### config.mk
export PLATFORM = asap7
export DESIGN_NAME = wb_stage
export DESIGN_NICKNAME = d
export VERILOG_FILES = /design/src/rtl/mips_pkg.sv /design/src/rtl/wb_stage_load_align.sv /design/src/rtl/wb_stage.sv
export SDC_FILE = /design/constraint.sdc
export NUM_CORES = 1
export LEC_CHECK = 0
export BUFFER_PORTS_ARGS = -buffer_cell BUFx3_ASAP7_75t_R
export CAP_MARGIN = 0
export CELL_PAD_IN_SITES_DETAIL_PLACEMENT = 2
export CELL_PAD_IN_SITES_GLOBAL_PLACEMENT = 2
export CORE_UTILIZATION = 28
export CORNER = TC
export CTS_CLUSTER_SIZE = 14
export DETAILED_ROUTE_END_ITERATION = 16
export PLACE_DENSITY_LB_ADDON = 0.12
export SETUP_SLACK_MARGIN = 30.0
export SYNTH_ARGS = -nofsm -noshare
export SYNTH_HDL_FRONTEND = slang
export SYNTH_SLANG_ARGS = --single-unit
### constraint.sdc
# times in ps, capacitances in fF
create_clock -name clk -period 280 [get_ports clk]
set_clock_uncertainty 5 [all_clocks]
set_input_delay 28 -clock clk [delete_from_list [all_inputs] [get_ports clk]]
set_output_delay 28 -clock clk [all_outputs]
set_load 2 [all_outputs]
### src/rtl/mips_pkg.sv
// Shared MIPS encodings and the MEM/WB stage payload.
// Contents: XLEN, register-index width, REGDST_*/WBSEL_*/LD_* encodings,
//           REG_RA ($31), and wb_entry_t (fields captured by wb_stage).
package mips_pkg;

    localparam int unsigned XLEN  = 32;
    localparam int unsigned REG_W = 5;

    localparam logic [1:0] REGDST_RT = 2'b00;
    localparam logic [1:0] REGDST_RD = 2'b01;
    localparam logic [1:0] REGDST_RA = 2'b10;

    localparam logic [1:0] WBSEL_ALU  = 2'b00;
    localparam logic [1:0] WBSEL_LOAD = 2'b01;
    localparam logic [1:0] WBSEL_PC4  = 2'b10;

    localparam logic [2:0] LD_LW  = 3'b000;
    localparam logic [2:0] LD_LB  = 3'b001;
    localparam logic [2:0] LD_LBU = 3'b010;
    localparam logic [2:0] LD_LH  = 3'b011;
    localparam logic [2:0] LD_LHU = 3'b100;

    localparam logic [REG_W-1:0] REG_RA = 5'd31;

    // Everything the MEM stage hands over for write-back.
    typedef struct packed {
        logic             reg_write;
        logic [1:0]       reg_dst;
        logic [1:0]       wb_sel;
        logic [2:0]       load_type;
        logic [REG_W-1:0] rt;
        logic [REG_W-1:0] rd;
        logic [XLEN-1:0]  alu_result;
        logic [XLEN-1:0]  mem_rdata;
        logic [XLEN-1:0]  pc_plus4;
    } wb_entry_t;

endpackage

### src/rtl/wb_stage_load_align.sv
// load_align: little-endian byte/half extraction and extension of a load word.
// Ports: mem_rdata_i (read word), off_i (byte offset), load_type_i (LD_*),
//        data_o (extended 32-bit result, combinational).
module load_align
    import mips_pkg::*;
(
    input  logic [XLEN-1:0] mem_rdata_i,
    input  logic [1:0]      off_i,
    input  logic [2:0]      load_type_i,
    output logic [XLEN-1:0] data_o
);

    logic [7:0]  byte_v;
    logic [15:0] half_v;

    always_comb begin
        byte_v = 8'(mem_rdata_i >> {off_i, 3'b000});
        // Halfword offset uses only off[1]; misaligned low bit is ignored.
        half_v = off_i[1] ? mem_rdata_i[31:16] : mem_rdata_i[15:0];
        case (load_type_i)
            LD_LB:   data_o = {{24{byte_v[7]}}, byte_v};
            LD_LBU:  data_o = {24'd0, byte_v};
            LD_LH:   data_o = {{16{half_v[15]}}, half_v};
            LD_LHU:  data_o = {16'd0, half_v};
            default: data_o = mem_rdata_i;
        endcase
    end

endmodule

### src/rtl/wb_stage.sv
// wb_stage: MEM/WB pipeline register and register-file write-back unit.
// Captures MEM results, selects write data (ALU / aligned load / PC+4) and
// destination (rt / rd / $31), drives the RF write port once per instruction
// and counts retired instructions.
// Ports: clk, rst (sync, active high); in_valid/stall/flush control; MEM
//        fields (reg_write_in, reg_dst, wb_sel, load_type, rt, rd, alu_result,
//        mem_rdata, pc_plus4); decode RF reads (read_reg1/2, rf_data1/2);
//        outputs reg_write, write_reg, write_data, fwd_data1/2, wb_valid,
//        retired_cnt.
// Config: WB_BYPASS_EN enables write-through forwarding onto fwd_data1/2.
module wb_stage
    import mips_pkg::*;
#(
    parameter int unsigned CNT_W = 32
) (
    input  logic              clk,
    input  logic              rst,
    input  logic              in_valid,
    input  logic              stall,
    input  logic              flush,
    input  logic              reg_write_in,
    input  logic [1:0]        reg_dst,
    input  logic [1:0]        wb_sel,
    input  logic [2:0]        load_type,
    input  logic [REG_W-1:0]  rt,
    input  logic [REG_W-1:0]  rd,
    input  logic [XLEN-1:0]   alu_result,
    input  logic [XLEN-1:0]   mem_rdata,
    input  logic [XLEN-1:0]   pc_plus4,
    input  logic [REG_W-1:0]  read_reg1,
    input  logic [REG_W-1:0]  read_reg2,
    input  logic [XLEN-1:0]   rf_data1,
    input  logic [XLEN-1:0]   rf_data2,
    output logic              reg_write,
    output logic [REG_W-1:0]  write_reg,
    output logic [XLEN-1:0]   write_data,
    output logic [XLEN-1:0]   fwd_data1,
    output logic [XLEN-1:0]   fwd_data2,
    output logic              wb_valid,
    output logic [CNT_W-1:0]  retired_cnt
);

    wb_entry_t        entry_q, entry_d;
    logic             valid_q, valid_d;
    logic             fired_q, fired_d;
    logic [CNT_W-1:0] cnt_q, cnt_d;
    logic [XLEN-1:0]  load_data;

    // Next-state: retire bookkeeping, then capture (flush beats stall).
    always_comb begin
        entry_d = entry_q;
        valid_d = valid_q;
        fired_d = fired_q;
        cnt_d   = cnt_q;
        if (valid_q && !fired_q && !flush) begin
            fired_d = 1'b1;
            cnt_d   = cnt_q + CNT_W'(1);
        end
        if (flush) begin
            valid_d = 1'b0;
        end else if (!stall) begin
            entry_d.reg_write  = reg_write_in;
            entry_d.reg_dst    = reg_dst;
            entry_d.wb_sel     = wb_sel;
            entry_d.load_type  = load_type;
            entry_d.rt         = rt;
            entry_d.rd         = rd;
            entry_d.alu_result = alu_result;
            entry_d.mem_rdata  = mem_rdata;
            entry_d.pc_plus4   = pc_plus4;
            valid_d            = in_valid;
            fired_d            = 1'b0;
        end
    end

    // Stage register.
    always_ff @(posedge clk) begin
        if (rst) begin
            entry_q <= '0;
            valid_q <= 1'b0;
            fired_q <= 1'b0;
            cnt_q   <= '0;
        end else begin
            entry_q <= entry_d;
            valid_q <= valid_d;
            fired_q <= fired_d;
            cnt_q   <= cnt_d;
        end
    end

    load_align u_load_align (
        .mem_rdata_i (entry_q.mem_rdata),
        .off_i       (entry_q.alu_result[1:0]),
        .load_type_i (entry_q.load_type),
        .data_o      (load_data)
    );

    // Destination and data select from the captured entry.
    always_comb begin
        case (entry_q.reg_dst)
            REGDST_RD: write_reg = entry_q.rd;
            REGDST_RA: write_reg = REG_RA;
            default:   write_reg = entry_q.rt;
        endcase
        case (entry_q.wb_sel)
            WBSEL_LOAD: write_data = load_data;
            WBSEL_PC4:  write_data = entry_q.pc_plus4;
            default:    write_data = entry_q.alu_result;
        endcase
        // fired_q blocks repeat writes while the entry is held by a stall.
        reg_write = valid_q && entry_q.reg_write && !fired_q && (write_reg != '0);
    end

`ifdef WB_BYPASS_EN
    // Write-through: decode sees the value being committed this cycle.
    always_comb begin
        fwd_data1 = (reg_write && (read_reg1 == write_reg)) ? write_data : rf_data1;
        fwd_data2 = (reg_write && (read_reg2 == write_reg)) ? write_data : rf_data2;
    end
`else
    logic unused_read_regs;
    assign unused_read_regs = ^{read_reg1, read_reg2};
    assign fwd_data1 = rf_data1;
    assign fwd_data2 = rf_data2;
`endif

    assign wb_valid    = valid_q;
    assign retired_cnt = cnt_q;

endmodule

Word-level counts from Yosys, hierarchy flattened
Index checks and enable logic that the tools add are counted.
W data, S select, Z words.
- logic and storage cells: 41
- latch bits: 0
- bits in read-only memories: 0
- RAM bits: 0
- memories kept: 0
- register bits: 148
- output and inout port bits: 135
- $add $sub $neg: 1
- reduce and logical (&&, ||, !) cells: 10
- shift-type cells: 1
- bitwise logic cells: 2
- eq/ne operators: 8
- div/mod/pow operators: 0
- muxes and demuxes: 7
- multiply operators: 0
- magnitude comparators: 0
- operators by type and width (operator ; count):
    $pmux W32 S4 ; 1
    $pmux W32 S2 ; 1
    $add A32 B1 Y32 const B ; 1
    $shr A32 B5 Y8 ; 1
    $mux W16 ; 1
    $pmux W5 S2 ; 1
    $eq A3 B2 Y1 const B ; 2
    $logic_and A1 B1 Y1 ; 5
    $reduce_bool A5 Y1 ; 1
    $eq A2 B1 Y1 const B ; 2
    $eq A2 B2 Y1 const B ; 2
    $eq A3 B1 Y1 const B ; 1
    $eq A3 B3 Y1 const B ; 1
    $mux W1 ; 3
    $logic_not A1 Y1 ; 2
    $not A1 Y1 ; 2
    $reduce_and A2 Y1 ; 1
    $reduce_or A2 Y1 ; 1

Longest topological paths before layout
Gate-level depths: netlist of run 1.
- depth after elaboration: 6
- mapped depth: 7
- gate-level depth less buffers: 5

By module
Synthesis of run 1 repeated with hierarchy kept, for this count alone.
- cells, all modules: 982
- area, all modules: 118.973 µm²
- by module, submodules not included (module ; times used ; area an instance (µm²) ; sequential area each (µm²) ; cells each):
    wb_stage ; 1 ; 108.359 ; 43.157 ; 884
    load_align ; 1 ; 10.614 ; 0.000 ; 98

Worst setup path after synthesis of run 1
No wires, ideal clock.
- path kind: register to register
- start: reg cnt_q[7] (netlist: retired_cnt[7])
- end: reg cnt_q[30] (netlist: retired_cnt[30])
- slack: -12.5 ps
- arrival: 266.9 ps
- cell stages (with the launch flop): 8
- data required time: 254.5 ps
- library setup time: 20.5 ps
- path through: DFFHQNx1 OR5x1 BUFx3 OR3x1 OR3x1 BUFx3 OR3x1 AOI21x1
- cells in the longest elaborated chain, start to end: 1
- RTL lines (what ; RTL line ; text):
    from (decl) ; wb_stage.sv:46 ; logic [CNT_W-1:0] cnt_q, cnt_d;
    from (signal assigned) ; wb_stage.sv:87 ; cnt_q <= cnt_d;
    $add A32 B1 Y32 ; wb_stage.sv:57 ; cnt_d = cnt_q + CNT_W'(1);
Every way passes these cells.
A chain may end at the register's enable or synchronous reset.

Worst setup path in the final report of run 1
- start: reg entry_q[65] in the netlist's numbering
- end: out write_data[12]
- cells in the longest elaborated chain, start to end: 3
- RTL lines (what ; RTL line ; text):
    from (decl) ; wb_stage.sv:43 ; wb_entry_t entry_q, entry_d;
    from (signal assigned) ; wb_stage.sv:84 ; entry_q <= entry_d;
    $shr A32 B5 Y8 or $mux W16 (tied branches) ; wb_stage_load_align.sv:17, wb_stage_load_align.sv:19 ;
    $pmux W32 S4 * ; wb_stage_load_align.sv:20 ; case (load_type_i)
    $pmux W32 S2 * ; wb_stage.sv:105 ; case (entry_q.wb_sel)
    to (decl) ; wb_stage.sv:36 ; output logic [XLEN-1:0] write_data,
Mark *: on every way between the ends. The rest lies on a longest branch, timed or not.

==> results of run 1 <==
==> tightest hold or removal path, stage by stage <==
cell and delay [ps]:
BUFx3_ASAP7_75t_R 23, OR3x1_ASAP7_75t_R 19, OA211x2_ASAP7_75t_R 22
==> synth_stat cells (all sizes together) <==
| master | instances |
|---|---|
| NAND2 | 90 |
| NOR2 | 14 |
| AND5 | 1 |
| AOI21 | 10 |
| AOI22 | 1 |
| OR5 | 10 |
| NAND3 | 1 |
| OA22 | 1 |
| INV | 100 |
| AND2 | 41 |
| XOR2 | 1 |
| OA21 | 39 |
| OR2 | 8 |
| AND3 | 29 |
| AO21 | 38 |
| BUF | 142 |
| DFFHQN | 148 |
| AO221 | 34 |
| AND4 | 7 |
| OA211 | 128 |
| OAI21 | 22 |
| XNOR2 | 14 |
| OR4 | 10 |
| AOI211 | 1 |
| AO22 | 6 |
| AO31 | 1 |
| OR3 | 89 |
==> power by group through the flow <==
stage               sequential (mW)  combinational (mW)  clock [mW]
floorplan                     0.706               0.263           0
global placement              0.709               0.358           0
detailed placement            0.709               0.359           0
CTS                           0.690               0.432       0.586
global route                  0.690               0.462       0.608
finish                        0.690               0.440       0.577
==> per-stage QoR <==
stage | power (mW) | instance area, µm²
2_1_floorplan | 0.968 | 120
3_3_place_gp | 1.07 | 139
3_5_place_dp | 1.07 | 139
4_1_cts | 1.71 | 164
5_1_grt | 1.76 | 168
6_report | 1.71 | 168
==> registers in the layout (all words and copies together), names as in the netlist <==
signal and flops:
entry_q 114, fired_q 1, retired_cnt 32, wb_valid 1
==> placed cells by master, fill, tap and decap left out, types with 3 or more instances in the layout <==
| cell | synthesis | layout |
|---|---|---|
| DFFHQNx1_ASAP7_75t_R | 148 | 145 |
| AND2x2_ASAP7_75t_R | 41 | 39 |
| OR3x1_ASAP7_75t_R | 89 | 87 |
| OA211x2_ASAP7_75t_R | 128 | 128 |
| BUFx10_ASAP7_75t_R | 0 | 18 |
| DFFHQNx2_ASAP7_75t_R | 0 | 3 |
| BUFx2_ASAP7_75t_R | 136 | 294 |
| INVx1_ASAP7_75t_R | 98 | 86 |
| AND4x1_ASAP7_75t_R | 7 | 5 |
| OAI21x1_ASAP7_75t_R | 22 | 22 |
| AO22x2_ASAP7_75t_R | 0 | 5 |
| AO221x1_ASAP7_75t_R | 34 | 34 |
| AND3x1_ASAP7_75t_R | 27 | 26 |
| OR5x1_ASAP7_75t_R | 9 | 9 |
| BUFx3_ASAP7_75t_R | 6 | 248 |
| NOR2x1_ASAP7_75t_R | 14 | 14 |
| NAND2x1_ASAP7_75t_R | 90 | 89 |
| XNOR2x2_ASAP7_75t_R | 13 | 13 |
| BUFx4f_ASAP7_75t_R | 0 | 4 |
| OA21x2_ASAP7_75t_R | 39 | 39 |
| OR4x1_ASAP7_75t_R | 9 | 8 |
| INVx3_ASAP7_75t_R | 0 | 5 |
| INVx4_ASAP7_75t_R | 0 | 3 |
| AO21x1_ASAP7_75t_R | 38 | 38 |
| AOI21x1_ASAP7_75t_R | 10 | 10 |
| AND3x2_ASAP7_75t_R | 2 | 3 |
| OR4x2_ASAP7_75t_R | 1 | 3 |
| INVx2_ASAP7_75t_R | 2 | 8 |
| OR2x2_ASAP7_75t_R | 8 | 8 |
| BUFx6f_ASAP7_75t_R | 0 | 39 |
==> worst max path at each step <==
stage	end	start	slack, ps
after floorplan	retired_cnt[30]	retired_cnt[7]	-10
final	write_data[12]	entry_q[65]	-114
after global routing	write_data[20]	entry_q[65]	-130
after CTS	write_data[12]	entry_q[65]	-118
after global placement	write_data[1]	entry_q[107]	-24
after detailed placement	write_data[1]	entry_q[107]	-26
==> layer usage <==
layer  global-route usage (%)  part of all wire (%)
M7                          0                     0
M6                      0.852                  0.87
M5                       3.22                   4.9
M4                       3.65                   7.5
M3                       19.4                    48
M2                       20.0                    39
==> timing repair <==
action	CTS	global route
endpoints found under the setup margin	67	72
setup buffers	8	14
pin swaps	47	12
hold endpoints to repair	122	15
resized for setup	24	23
cloned	1	0
hold buffers	262	25
==> layout make-up <==
type,instances,area share (%)
inverter,100,2.80
tap,152,2.64
clock buffer,30,2.83
clock inverter,2,0.0867
multi-input combinational,597,37.2
sequential,148,25.7
timing repair buffer,574,28.7
==> kinds of logic after synthesis <==
family          count (synthesis)  synth area share [%]
buf+inv                       242                  12.4
compound gates                281                  27.1
simple gates                  300                  22.5
flops                         148                  36.0
xor+xnor                       15                  2.02
==> run summary, run 1 <==
On the final layout, the worst hold slack is 5.74 ps. The effective utilization at floorplan is 28.3%. The post-synthesis net count is 1,179. The maximum frequency from static timing analysis came out at 2540 MHz.

CTS placed an instance of BUFx4_ASAP7_75t_R at the clock tree root. The clock network burns 33.8% of the power. The internal power came out at 1.25 mW. Prior to clock tree synthesis, the placed netlist has a worst setup slack of -25.8 ps. The startpoint of the most critical hold path is stall. The maximum buffer depth of the clock tree is 2. Measured along the y axis, the die boundary spans 22.7 µm.

On the critical path, the stage with the largest delay is an instance of DFFHQNx1_ASAP7_75t_R. The global-route wire length before repair is 6080 µm. The length of the first detailed-routing pass in iterations is 4.

The worst setup path is launched from a flop. The final core utilization came out at 39.7%. The critical path runs through a total of 7 cells.

The data required time at the worst endpoint is 247 ps. The switching component of the power came out at 0.455 mW. The worst hold path terminates at entry_q[111]. Summed over all failing endpoints, the final setup total negative slack is -3542 ps. The tightest min-delay check is of the in2reg type. The placement row count came out at 76.

Using the TritonRoute via totals, the vias-per-cell ratio works out to 6.84. The checks that failed: setup timing. The worst register-to-register path ends at retired_cnt[26].

The power per standard cell area is 10,200 mW/mm². The worst hold path passes through 3 cells. The fraction of final layout cells sized beyond drive strength 1 came out at 60.2%.

The worst ir drop on vdd came out at 0.00367 V. In this run the critical register-to-register path is launched from retired_cnt[0]. The combined area of all synthesized cells came out at 120 µm². The clock net in this run drives a total of 148 sinks. The relative slew slack is 67.0%. The actual slew at the worst max-slew pin is 106 ps.

In this run, CTS created clock tree buffers numbering 17. The maximum fanout encountered on the critical timing path is 8. The number of nets with antenna violations after detailed routing came out at 0. The area growth from synthesis to layout is 40.3%. The count of warnings emitted by yosys came out at 1. The kind of critical path is reg2out. The synthesized design contains 148 register bits. The clock latency on the worst-skew pair came out at 87 ps. In this run the standard cell core region covers 423 µm².

The number of levels in the clock H-tree is 4. The wire length per cell after detailed routing is 2.58 µm. Setup repair after global routing could not meet its margin everywhere. The number of vias in the routed layout came out at 11,000. Summed over all cells, the static leakage comes to 169 nW. The combinational group share of total power is 25.8%. The unique cell type count in the Yosys netlist came out at 33. In this run switching power makes up 26.7% of total power.

The biggest area contributor in the post-synthesis netlist is DFFHQNx1_ASAP7_75t_R. The count of routing violations after the opening detailed-route iteration came out at 278. The number of diodes added for antenna fixing came out at 0. The final critical delay including setup and external delays is 394 ps. The share of the clock period used by the worst path is 141%. The HPWL after detailed placement is 2990 µm. Across the whole layout, storage elements account for 43.2 µm². The number of global-route vias before repair came out at 10,700.

The number of max-cap violations came out at 0. Of the post-synthesis cell area, the dominant cell type holds 36.0%. At the worst endpoint, the arrival time is 361 ps. The final layout contains 1,631 nets. The I/O pin count is 328. In the post-synthesis netlist, the biggest area contributors are DFFHQNx1_ASAP7_75t_R, OA211x2_ASAP7_75t_R, BUFx2_ASAP7_75t_R. In this run, placement finished with an instance count of 1,261. For flop-to-flop paths, the worst setup slack is -2 ps. The final wirelength is 4130 µm.

The clock-pin slew reported for the worst setup and hold paths after clock tree synthesis came out at 16 ps. Detailed routing placed a total of 1980 µm of wire on M3. The number of I/O port buffers is 189. The die is 22.7 µm wide. TritonCTS built the clock tree.

The worst stage delay on the critical path is 58 ps. The number of hold violations in the final report is 0. The final-report setup violation count is 37. The average cell area after synthesis came out at 0.121 µm². Entering global routing, the biggest net connects 62 pins. The detailed-routed wire length on M4 came out at 311 µm. The die area is 514 µm². The flow ran to the end, but the final reports show violations. Counting the fill cells in the layout gives 2,740. The number of buffers and inverters on the critical path is 3. The max-slew violation count came to 0. The smallest setup slack after layout is -114 ps. Counting every instance in the synthesized netlist gives 986.

The cell family contributing the most delay on the critical path is compound AO/OA/AOI/OAI gates. The final weighted congestion of routability-driven global placement is 0.578. The number of cells in the finished layout apart from fillers came out at 1,603. The post-route DRC violation count is 0.

After detailed routing, the wire length on M2 is 1600 µm. The element type at the critical path end is an output port. The multi-input logic area came out at 62.5 µm². The overall fraction of global-route tracks in use is 9.59%. Global routing finished with a remaining overflow of 0.

The part of the Yosys area used for sequential elements is 36.0%. The part of the power in registers is 40.4%. Walking the worst path, the cells encountered are BUFx6f, BUFx6f, OA211x2, OA211x2, AO221x1, AO221x1, BUFx3. Measured in cells, the most critical reg-to-reg path has a length of 5.
Note: power is estimated with default switching activity, not from simulation.
==> run 2, diff against run 1 <==
--- a/config.mk
+++ b/config.mk
@@ -5,6 +5,7 @@
 export SDC_FILE = /design/constraint.sdc
 export NUM_CORES = 1
 export LEC_CHECK = 0
+export ABC_AREA = 1
 export BUFFER_PORTS_ARGS = -buffer_cell BUFx3_ASAP7_75t_R
 export CAP_MARGIN = 0
 export CELL_PAD_IN_SITES_DETAIL_PLACEMENT = 2
==> run 2 against run 1 <==
Net effect:
- the run still ends with setup timing unresolved
- critical endpoint is now write_data[19]
- first-iteration DRC count shrank 63%
- critical path depth up 2
- highest routed layer unchanged
- critical path type unchanged
- die area rose by 0.99%
- hold slack improved by 2.1 ps
- global-route usage decreased by 0.82 points
- worst setup slack gained 12 ps
- clock power increased by 28%
==> run summary, run 2 <==
The number of max-cap violations came out at 0. Among all flip-flop cells after synthesis, the most frequent one is DFFHQNx1_ASAP7_75t_R. The half-perimeter wire length after placement came out at 2630 µm.

The detailed-routed wire length on M4 is 278 µm. The data required time at the worst endpoint came out at 247 ps. The detailed router finished its first iteration with 104 violations.

The number of cells in the finished layout apart from fillers is 1,711. Setup repair after global routing could not meet its margin everywhere. The count of warnings emitted by yosys came out at 1. The total instance count after detailed placement came out at 1,292. The final core utilization came out at 41.5%.

The M2 routed wirelength after detailed routing came out at 1450 µm. The post-synthesis sequential element count is 148. In the layout the commonest cells are BUFx2_ASAP7_75t_R, BUFx3_ASAP7_75t_R, OA21x2_ASAP7_75t_R, DFFHQNx1_ASAP7_75t_R, INVx1_ASAP7_75t_R. The area of all sequential standard cells is 43.2 µm². The die area came out at 520 µm². By instance count, the leading cell after synthesis is OA21x2_ASAP7_75t_R. The average cell area after synthesis came out at 0.119 µm². The floorplan step set the die width to 22.8 µm.

The final critical path takes up 137% of the cycle. The combined area of all synthesized cells came out at 121 µm². The number of nets with antenna violations after detailed routing is 0. The overall die height is 22.8 µm.

At the pin with the least slew margin, the transition time is 129 ps. The number of global-route vias before repair is 10,700. The placement row count came out at 76. The simple-gate share of the synthesized area is 17.4%. The arrival time reported for the critical path endpoint is 349 ps. After clock tree synthesis, the clock-pin slew on the worst setup and hold paths is 16 ps. Setup violations remaining at the end of the flow were counted as 38. The area growth from synthesis to layout came out at 45.8%. The setup path with the least slack is of type reg2out. Hold is met by 7.82 ps. Summed over all layers, the global routing overflow is 0. The overall power came out at 1.85 mW. The total M3 wirelength after detailed routing came out at 1830 µm. The final wirelength came out at 3790 µm.

The fraction of the mapped netlist area in compound gates is 33.5%. The post-route DRC violation count is 0. The maximum frequency from static timing analysis is 2620 MHz. The placeable core region came out at 426 µm².

TritonCTS built the clock tree. The number of diodes added for antenna fixing is 0. The flow ran to the end, but the final reports show violations. The clock sink count is 148. The worst-case IR drop observed on VDD is 0.00397 V. The count of nets after finishing is 1,739.

The post-synthesis net count is 1,210. The share of synthesized area in the top cell type comes to 35.6%. For this run, asynchronously set or reset flops after synthesis account for 0%. The clock latency on the worst-skew pair came out at 88 ps. DFFHQNx1_ASAP7_75t_R takes more of the synthesized area than any other cell. The fraction of the mapped netlist area in adder cells came out at 0%.

The synthesized netlist devotes 0.132% of its cell area to XOR and XNOR gates. The maximum buffer depth of the clock tree is 2. The final reports fail on setup timing. The vias per cell came out at 6.12. The final critical delay including setup and external delays came out at 382 ps.

The analysis attributes to cell leakage a power of 184 nW. The I/O pin count is 328. The number of clock buffers added by TritonCTS is 17. The commonest cells after synthesis are OA21x2_ASAP7_75t_R, INVx1_ASAP7_75t_R, DFFHQNx1_ASAP7_75t_R. The register with the most flip-flops in the layout has 114 of them. Summing all multi-input logic gate instances after layout gives 62.9 µm². entry_q holds more flip-flops than any other register. The wire length per cell after detailed routing is 2.22 µm. Entering global routing, the biggest net connects 59 pins. The root buffer cell is BUFx4_ASAP7_75t_R. The global-route wire length before repair came out at 5620 µm. The number of I/O port buffers is 189.

For this run, the total global-route usage over all layers was measured as 8.77%. The max-slew violation count came out at 0. The worst setup path is launched from a flop. The smallest setup slack after layout is -102 ps. Leaving out fill and tap cells, the most frequent cell in the layout is BUFx2_ASAP7_75t_R. The unique cell type count in the Yosys netlist is 31. The min-delay analysis places its worst path in the category in2reg. After synthesis, the cell types taking the most area are DFFHQNx1_ASAP7_75t_R, OA21x2_ASAP7_75t_R, BUFx2_ASAP7_75t_R. The H-tree was split into 4 levels. The post-place setup slack is -16.4 ps. The number of hold violations in the final report came out at 0. The highest routed metal layer is M6.

The worst setup path is captured at an output port. The gate count of the mapped netlist is 1,017. The filler cell count in the final layout is 2,841. The relative slew slack is 59.8%. The maximum fanout encountered on the critical timing path came out at 14.

The part of the Yosys area used for sequential elements is 35.6%. In this run the power density over the cells is 10,500 mW/mm². The final weighted congestion of routability-driven global placement came out at 0.526. The fraction of final layout cells sized beyond drive strength 1 came out at 63.8%. Summing over every cut layer, the via total after detailed routing is 10,500. The dominant combinational cell family by area after synthesis is compound AO/OA/AOI/OAI gates. The effective utilization at floorplan came out at 28.5%. The length of the first detailed-routing pass in iterations came out at 2.
run 2: worst paths after layout:
kind              slack, ps  cells after the start              end             from
hold reg to reg          53                      1  retired_cnt[18]  retired_cnt[18]
setup reg to reg         22                      8  retired_cnt[29]         wb_valid
setup / recovery       -102                      9   write_data[19]     entry_q[106]
hold / removal            8                      5      entry_q[71]    alu_result[7]
run 2: logic make-up after synthesis:
group / count (synthesis)
DFF: 148
buffers and inverters: 279
and+or+nand+nor: 219
xor gates and xnor gates: 1
AOI/OAI and AO/OA: 370
run 2: area by class of cell:
cell class | instances | area share [%]
Tap cell | 152 | 2.51
Sequential cell | 148 | 24.4
Inverter | 155 | 4.06
Clock buffer | 32 | 3.74
Timing Repair Buffer | 634 | 29.6
Multi-Input combinational cell | 590 | 35.6
run 2: timing repair:
item | in CTS | in global routing
pin swaps | 35 | 29
gates resized for setup | 21 | 22
endpoints found under the hold margin | 125 | 38
setup endpoints to repair | 50 | 58
hold buffers | 270 | 83
setup buffers | 21 | 12
gates cloned | 1 | 0
run 2: per-stage QoR:
| stage | setup TNS, ps | instance area (µm²) |
|---|---|---|
| finish | -3243 | 177 |
| global route | -3893 | 177 |
| CTS | -3457 | 168 |
| detailed placement | -273 | 139 |
| global placement | -218 | 139 |
| floorplan | 0 | 121 |
run 2: report_power, final:
part,switching [mW],leakage (nW),internal [mW],total [mW]
Combinational,0.188,141,0.239,0.427
Sequential,0.0147,33.1,0.666,0.680
Clock,0.254,9.87,0.487,0.741
run 2: metal layers:
metal | vias to the layer above | GRT usage (%)
M7 | - | 0
M4 | 213 | 3.70
M1 | 4314 | -
M2 | 5592 | 17.8
M6 | 0 | 0.340
M3 | 311 | 18.1
M5 | 34 | 3.05
run 2: critical path, cell delays in order (launching register included):
cell and delay, ps:
DFFHQNx1_ASAP7_75t_R 54, BUFx3_ASAP7_75t_R 23, OR3x2_ASAP7_75t_R 41, NAND2x2_ASAP7_75t_R 20
NOR2x2_ASAP7_75t_R 20, BUFx6f_ASAP7_75t_R 28, AND2x2_ASAP7_75t_R 24, OAI21x1_ASAP7_75t_R 15
NAND2x1_ASAP7_75t_R 12, BUFx3_ASAP7_75t_R 21
==> run 3, diff against run 2 <==
--- a/config.mk
+++ b/config.mk
@@ -14,8 +14,10 @@
 export CORNER = TC
 export CTS_CLUSTER_SIZE = 14
 export DETAILED_ROUTE_END_ITERATION = 16
+export MAX_ROUTING_LAYER = M5
 export PLACE_DENSITY_LB_ADDON = 0.12
 export SETUP_SLACK_MARGIN = 30.0
+export SLEW_MARGIN = 20
 export SYNTH_ARGS = -nofsm -noshare
 export SYNTH_HDL_FRONTEND = slang
 export SYNTH_SLANG_ARGS = --single-unit
==> run 3 against run 2 <==
Net effect:
- the flow still finishes with violations (setup timing)
- die area is the same
- total power shrank 1.6%
- routed wire length grew 9.9%
- largest cell class unchanged
- final area grew 4.0%
- critical endpoint is now write_data[13]
- worst setup slack gained 2.3 ps
- critical path type unchanged
- first-iteration DRC count shrank 13%
- cell count grew 5.8%
- non-clock buffer count grew 101
==> run summary, run 3 (synthesis gave the netlist of run 2 again) <==
The flow ran to the end, but the final reports show violations. The final reports fail on setup timing. The placeable core region came out at 426 µm². The number of diodes added for antenna fixing is 0. The count of routing violations after the opening detailed-route iteration is 90.

The die area came out at 520 µm². Relative to the synthesized area, the layout overhead comes to 51.6%. The flip-flop count of the largest register after layout came out at 114. The leading cell type in the layout, fill and taps excluded is BUFx2_ASAP7_75t_R.

The count of nets after finishing came out at 1,840. The final-report setup violation count is 38. The final weighted congestion of routability-driven global placement is 0.552. Ranked by flip-flop count, first place goes to entry_q. The clock network accounts for 37.3% of the total power. The number of max-cap violations came out at 0.

The total CTS buffers is 17. The final wirelength is 4170 µm. The placement row count is 76. In the layout the commonest cells are BUFx2_ASAP7_75t_R, BUFx3_ASAP7_75t_R, OA21x2_ASAP7_75t_R, DFFHQNx1_ASAP7_75t_R, INVx1_ASAP7_75t_R. TritonCTS built the clock tree. The global routing stage identified its most utilized layer as M3. The clock latency on the worst-skew pair is 90 ps. For this run, design rule violations remaining after detail routing come to 0. The clock sink count came out at 148. The number of levels in the clock H-tree came out at 4. The internal power of the cells totals 1.35 mW. The first global-routing pass estimated 5630 µm of wire.

Global routing consumed, on the M3 layer, 18.3% of the routing resources. The number of vias in the routed layout is 11,100. The number of cells in the finished layout apart from fillers came out at 1,811. The actual slew at the worst max-slew pin came out at 106 ps. The worst stage delay on the critical path came out at 61 ps. The smallest setup slack after layout is -100 ps. The maximum number of pins on one net before global-route repair came out at 45. The number of global-route vias before repair is 10,600.

The overall fraction of global-route tracks in use is 11.6%. The critical path goes through INVx2, AND3x1, OR2x2, NOR2x2, BUFx6f, AO21x1, OAI21x1, NAND2x1, BUFx3. The M4 capacity usage during global routing is 3.93%. The leakage dissipation is 191 nW.

The routed design could run at a clock period as short as 380 ps. The fraction of power spent switching nets is 25.9%. STA classifies the critical path startpoint as a flop. STA classifies the critical path endpoint as an output port. Once detail routing completed, the nets flagged for antenna violations numbered 0. The worst ir drop on vdd is 0.00512 V. In this run the tightest slew margin relative to its limit is 66.7%. Cells with a size suffix above 1 make up 66.6% of the layout. The combinational group share of total power came out at 25.2%.

The I/O pin count came out at 328. The part of the power in registers came out at 37.5%. Of all nets on the critical path, the largest fanout is 11.

For this design the total switching power over the nets is 0.471 mW. The kind of critical path is reg2out. The max-slew violation count came out at 0. The clock-pin slew reported for the worst setup and hold paths after clock tree synthesis is 16 ps. The maximum frequency from static timing analysis is 2630 MHz.

The total instance count after detailed placement came out at 1,290. In the finished design, the share of the clock period the worst path needs comes to 136%. The layout has 2,886 filler cells. The instance area after placement came out at 139 µm².

The effective utilization at floorplan is 28.5%. The area of all sequential standard cells came out at 43.2 µm². The arrival time reported for the critical path endpoint is 347 ps. The number of hold violations in the final report is 0.

The wire length per cell after detailed routing came out at 2.30 µm. Power comes to 1.82 mW. In this run the deepest clock path goes through 2 buffers. The multi-input logic area is 62.8 µm².

The remaining global-route overflow came out at 0. For this run, global-route usage on M2 was measured as 17.4%. In this run the worst hold path is classified as in2reg.

The vias per cell came out at 6.12. The post-place setup slack is -14.2 ps. The area of all placed cells without fillers is 184 µm². The root buffer cell is BUFx4_ASAP7_75t_R.

Setup repair after global routing could not meet its margin everywhere. The number of I/O port buffers is 189. The data required time at the worst endpoint came out at 247 ps.

The power per standard cell area came out at 9910 mW/mm². The length of the first detailed-routing pass in iterations is 3. The overall die height is 22.8 µm. The highest-delay cell along the critical path is DFFHQNx1_ASAP7_75t_R. Measured along the x axis, the die boundary spans 22.8 µm. Detailed placement finished with a half-perimeter wire length of 2620 µm.
## run 3: changes by cell type in the layout (fill, tap and decap cells not counted), sizes merged
| cell | delta |
|---|---|
| BUF | +97 |
| INV | +3 |
## run 3: critical path: cells and delay by family (launching register included)
family / cells / cell delay (ps)
DFF: 1 / 61
buffers and inverters: 3 / 62
AOI/OAI and AO/OA: 2 / 42
and+or+nand+nor: 4 / 91
## run 3: layout make-up
type,count,area share [%]
Clock buffer,28,3.10
Clock inverter,3,0.119
Inverter,155,4.00
Multi-Input combinational cell,590,34.2
Sequential cell,148,23.5
Tap cell,152,2.41
Timing Repair Buffer,735,32.6
## run 3: power by group through the flow
stage,logic (mW),clock network [mW],registers (mW)
finish,0.458,0.679,0.681
global route,0.481,0.714,0.681
detailed placement,0.331,0,0.700
CTS,0.406,0.695,0.680
global placement,0.332,0,0.700
floorplan,0.252,0,0.698
## run 3: metal layers
layer  share of wire [%]  wire, µm
M2                    37      1540
M3                    51      2130
M4                   6.5       271
M5                   5.4       225
M6                     0         0
M7                     0         0
## run 3: worst paths after layout
check | startpoint | to | slack, ps | cells past startpoint
setup / recovery | entry_q[106] | write_data[13] | -100 | 9
hold / removal | reg_dst[1] | entry_q[112] | 12 | 5
setup reg to reg | wb_valid | retired_cnt[29] | 20 | 8
hold reg to reg | retired_cnt[18] | retired_cnt[18] | 52 | 1
## run 3: timing repair
action                     4_1_cts  5_1_grt
resized for setup               21       37
setup endpoints to repair       52       71
hold buffers                   270      182
pin swaps                       26       32
setup buffers                   16       22
hold endpoints to repair       125      125
## run 3: metrics by stage
step,TNS [ps],hold WS (ps),utilization [%]
floorplan,0,33.8,-
global placement,-193,49.0,32.7
detailed placement,-225,49.1,32.7
CTS,-3566,-51.3,39.2
global route,-3976,3.11,43.1
finish,-3189,11.9,43.1
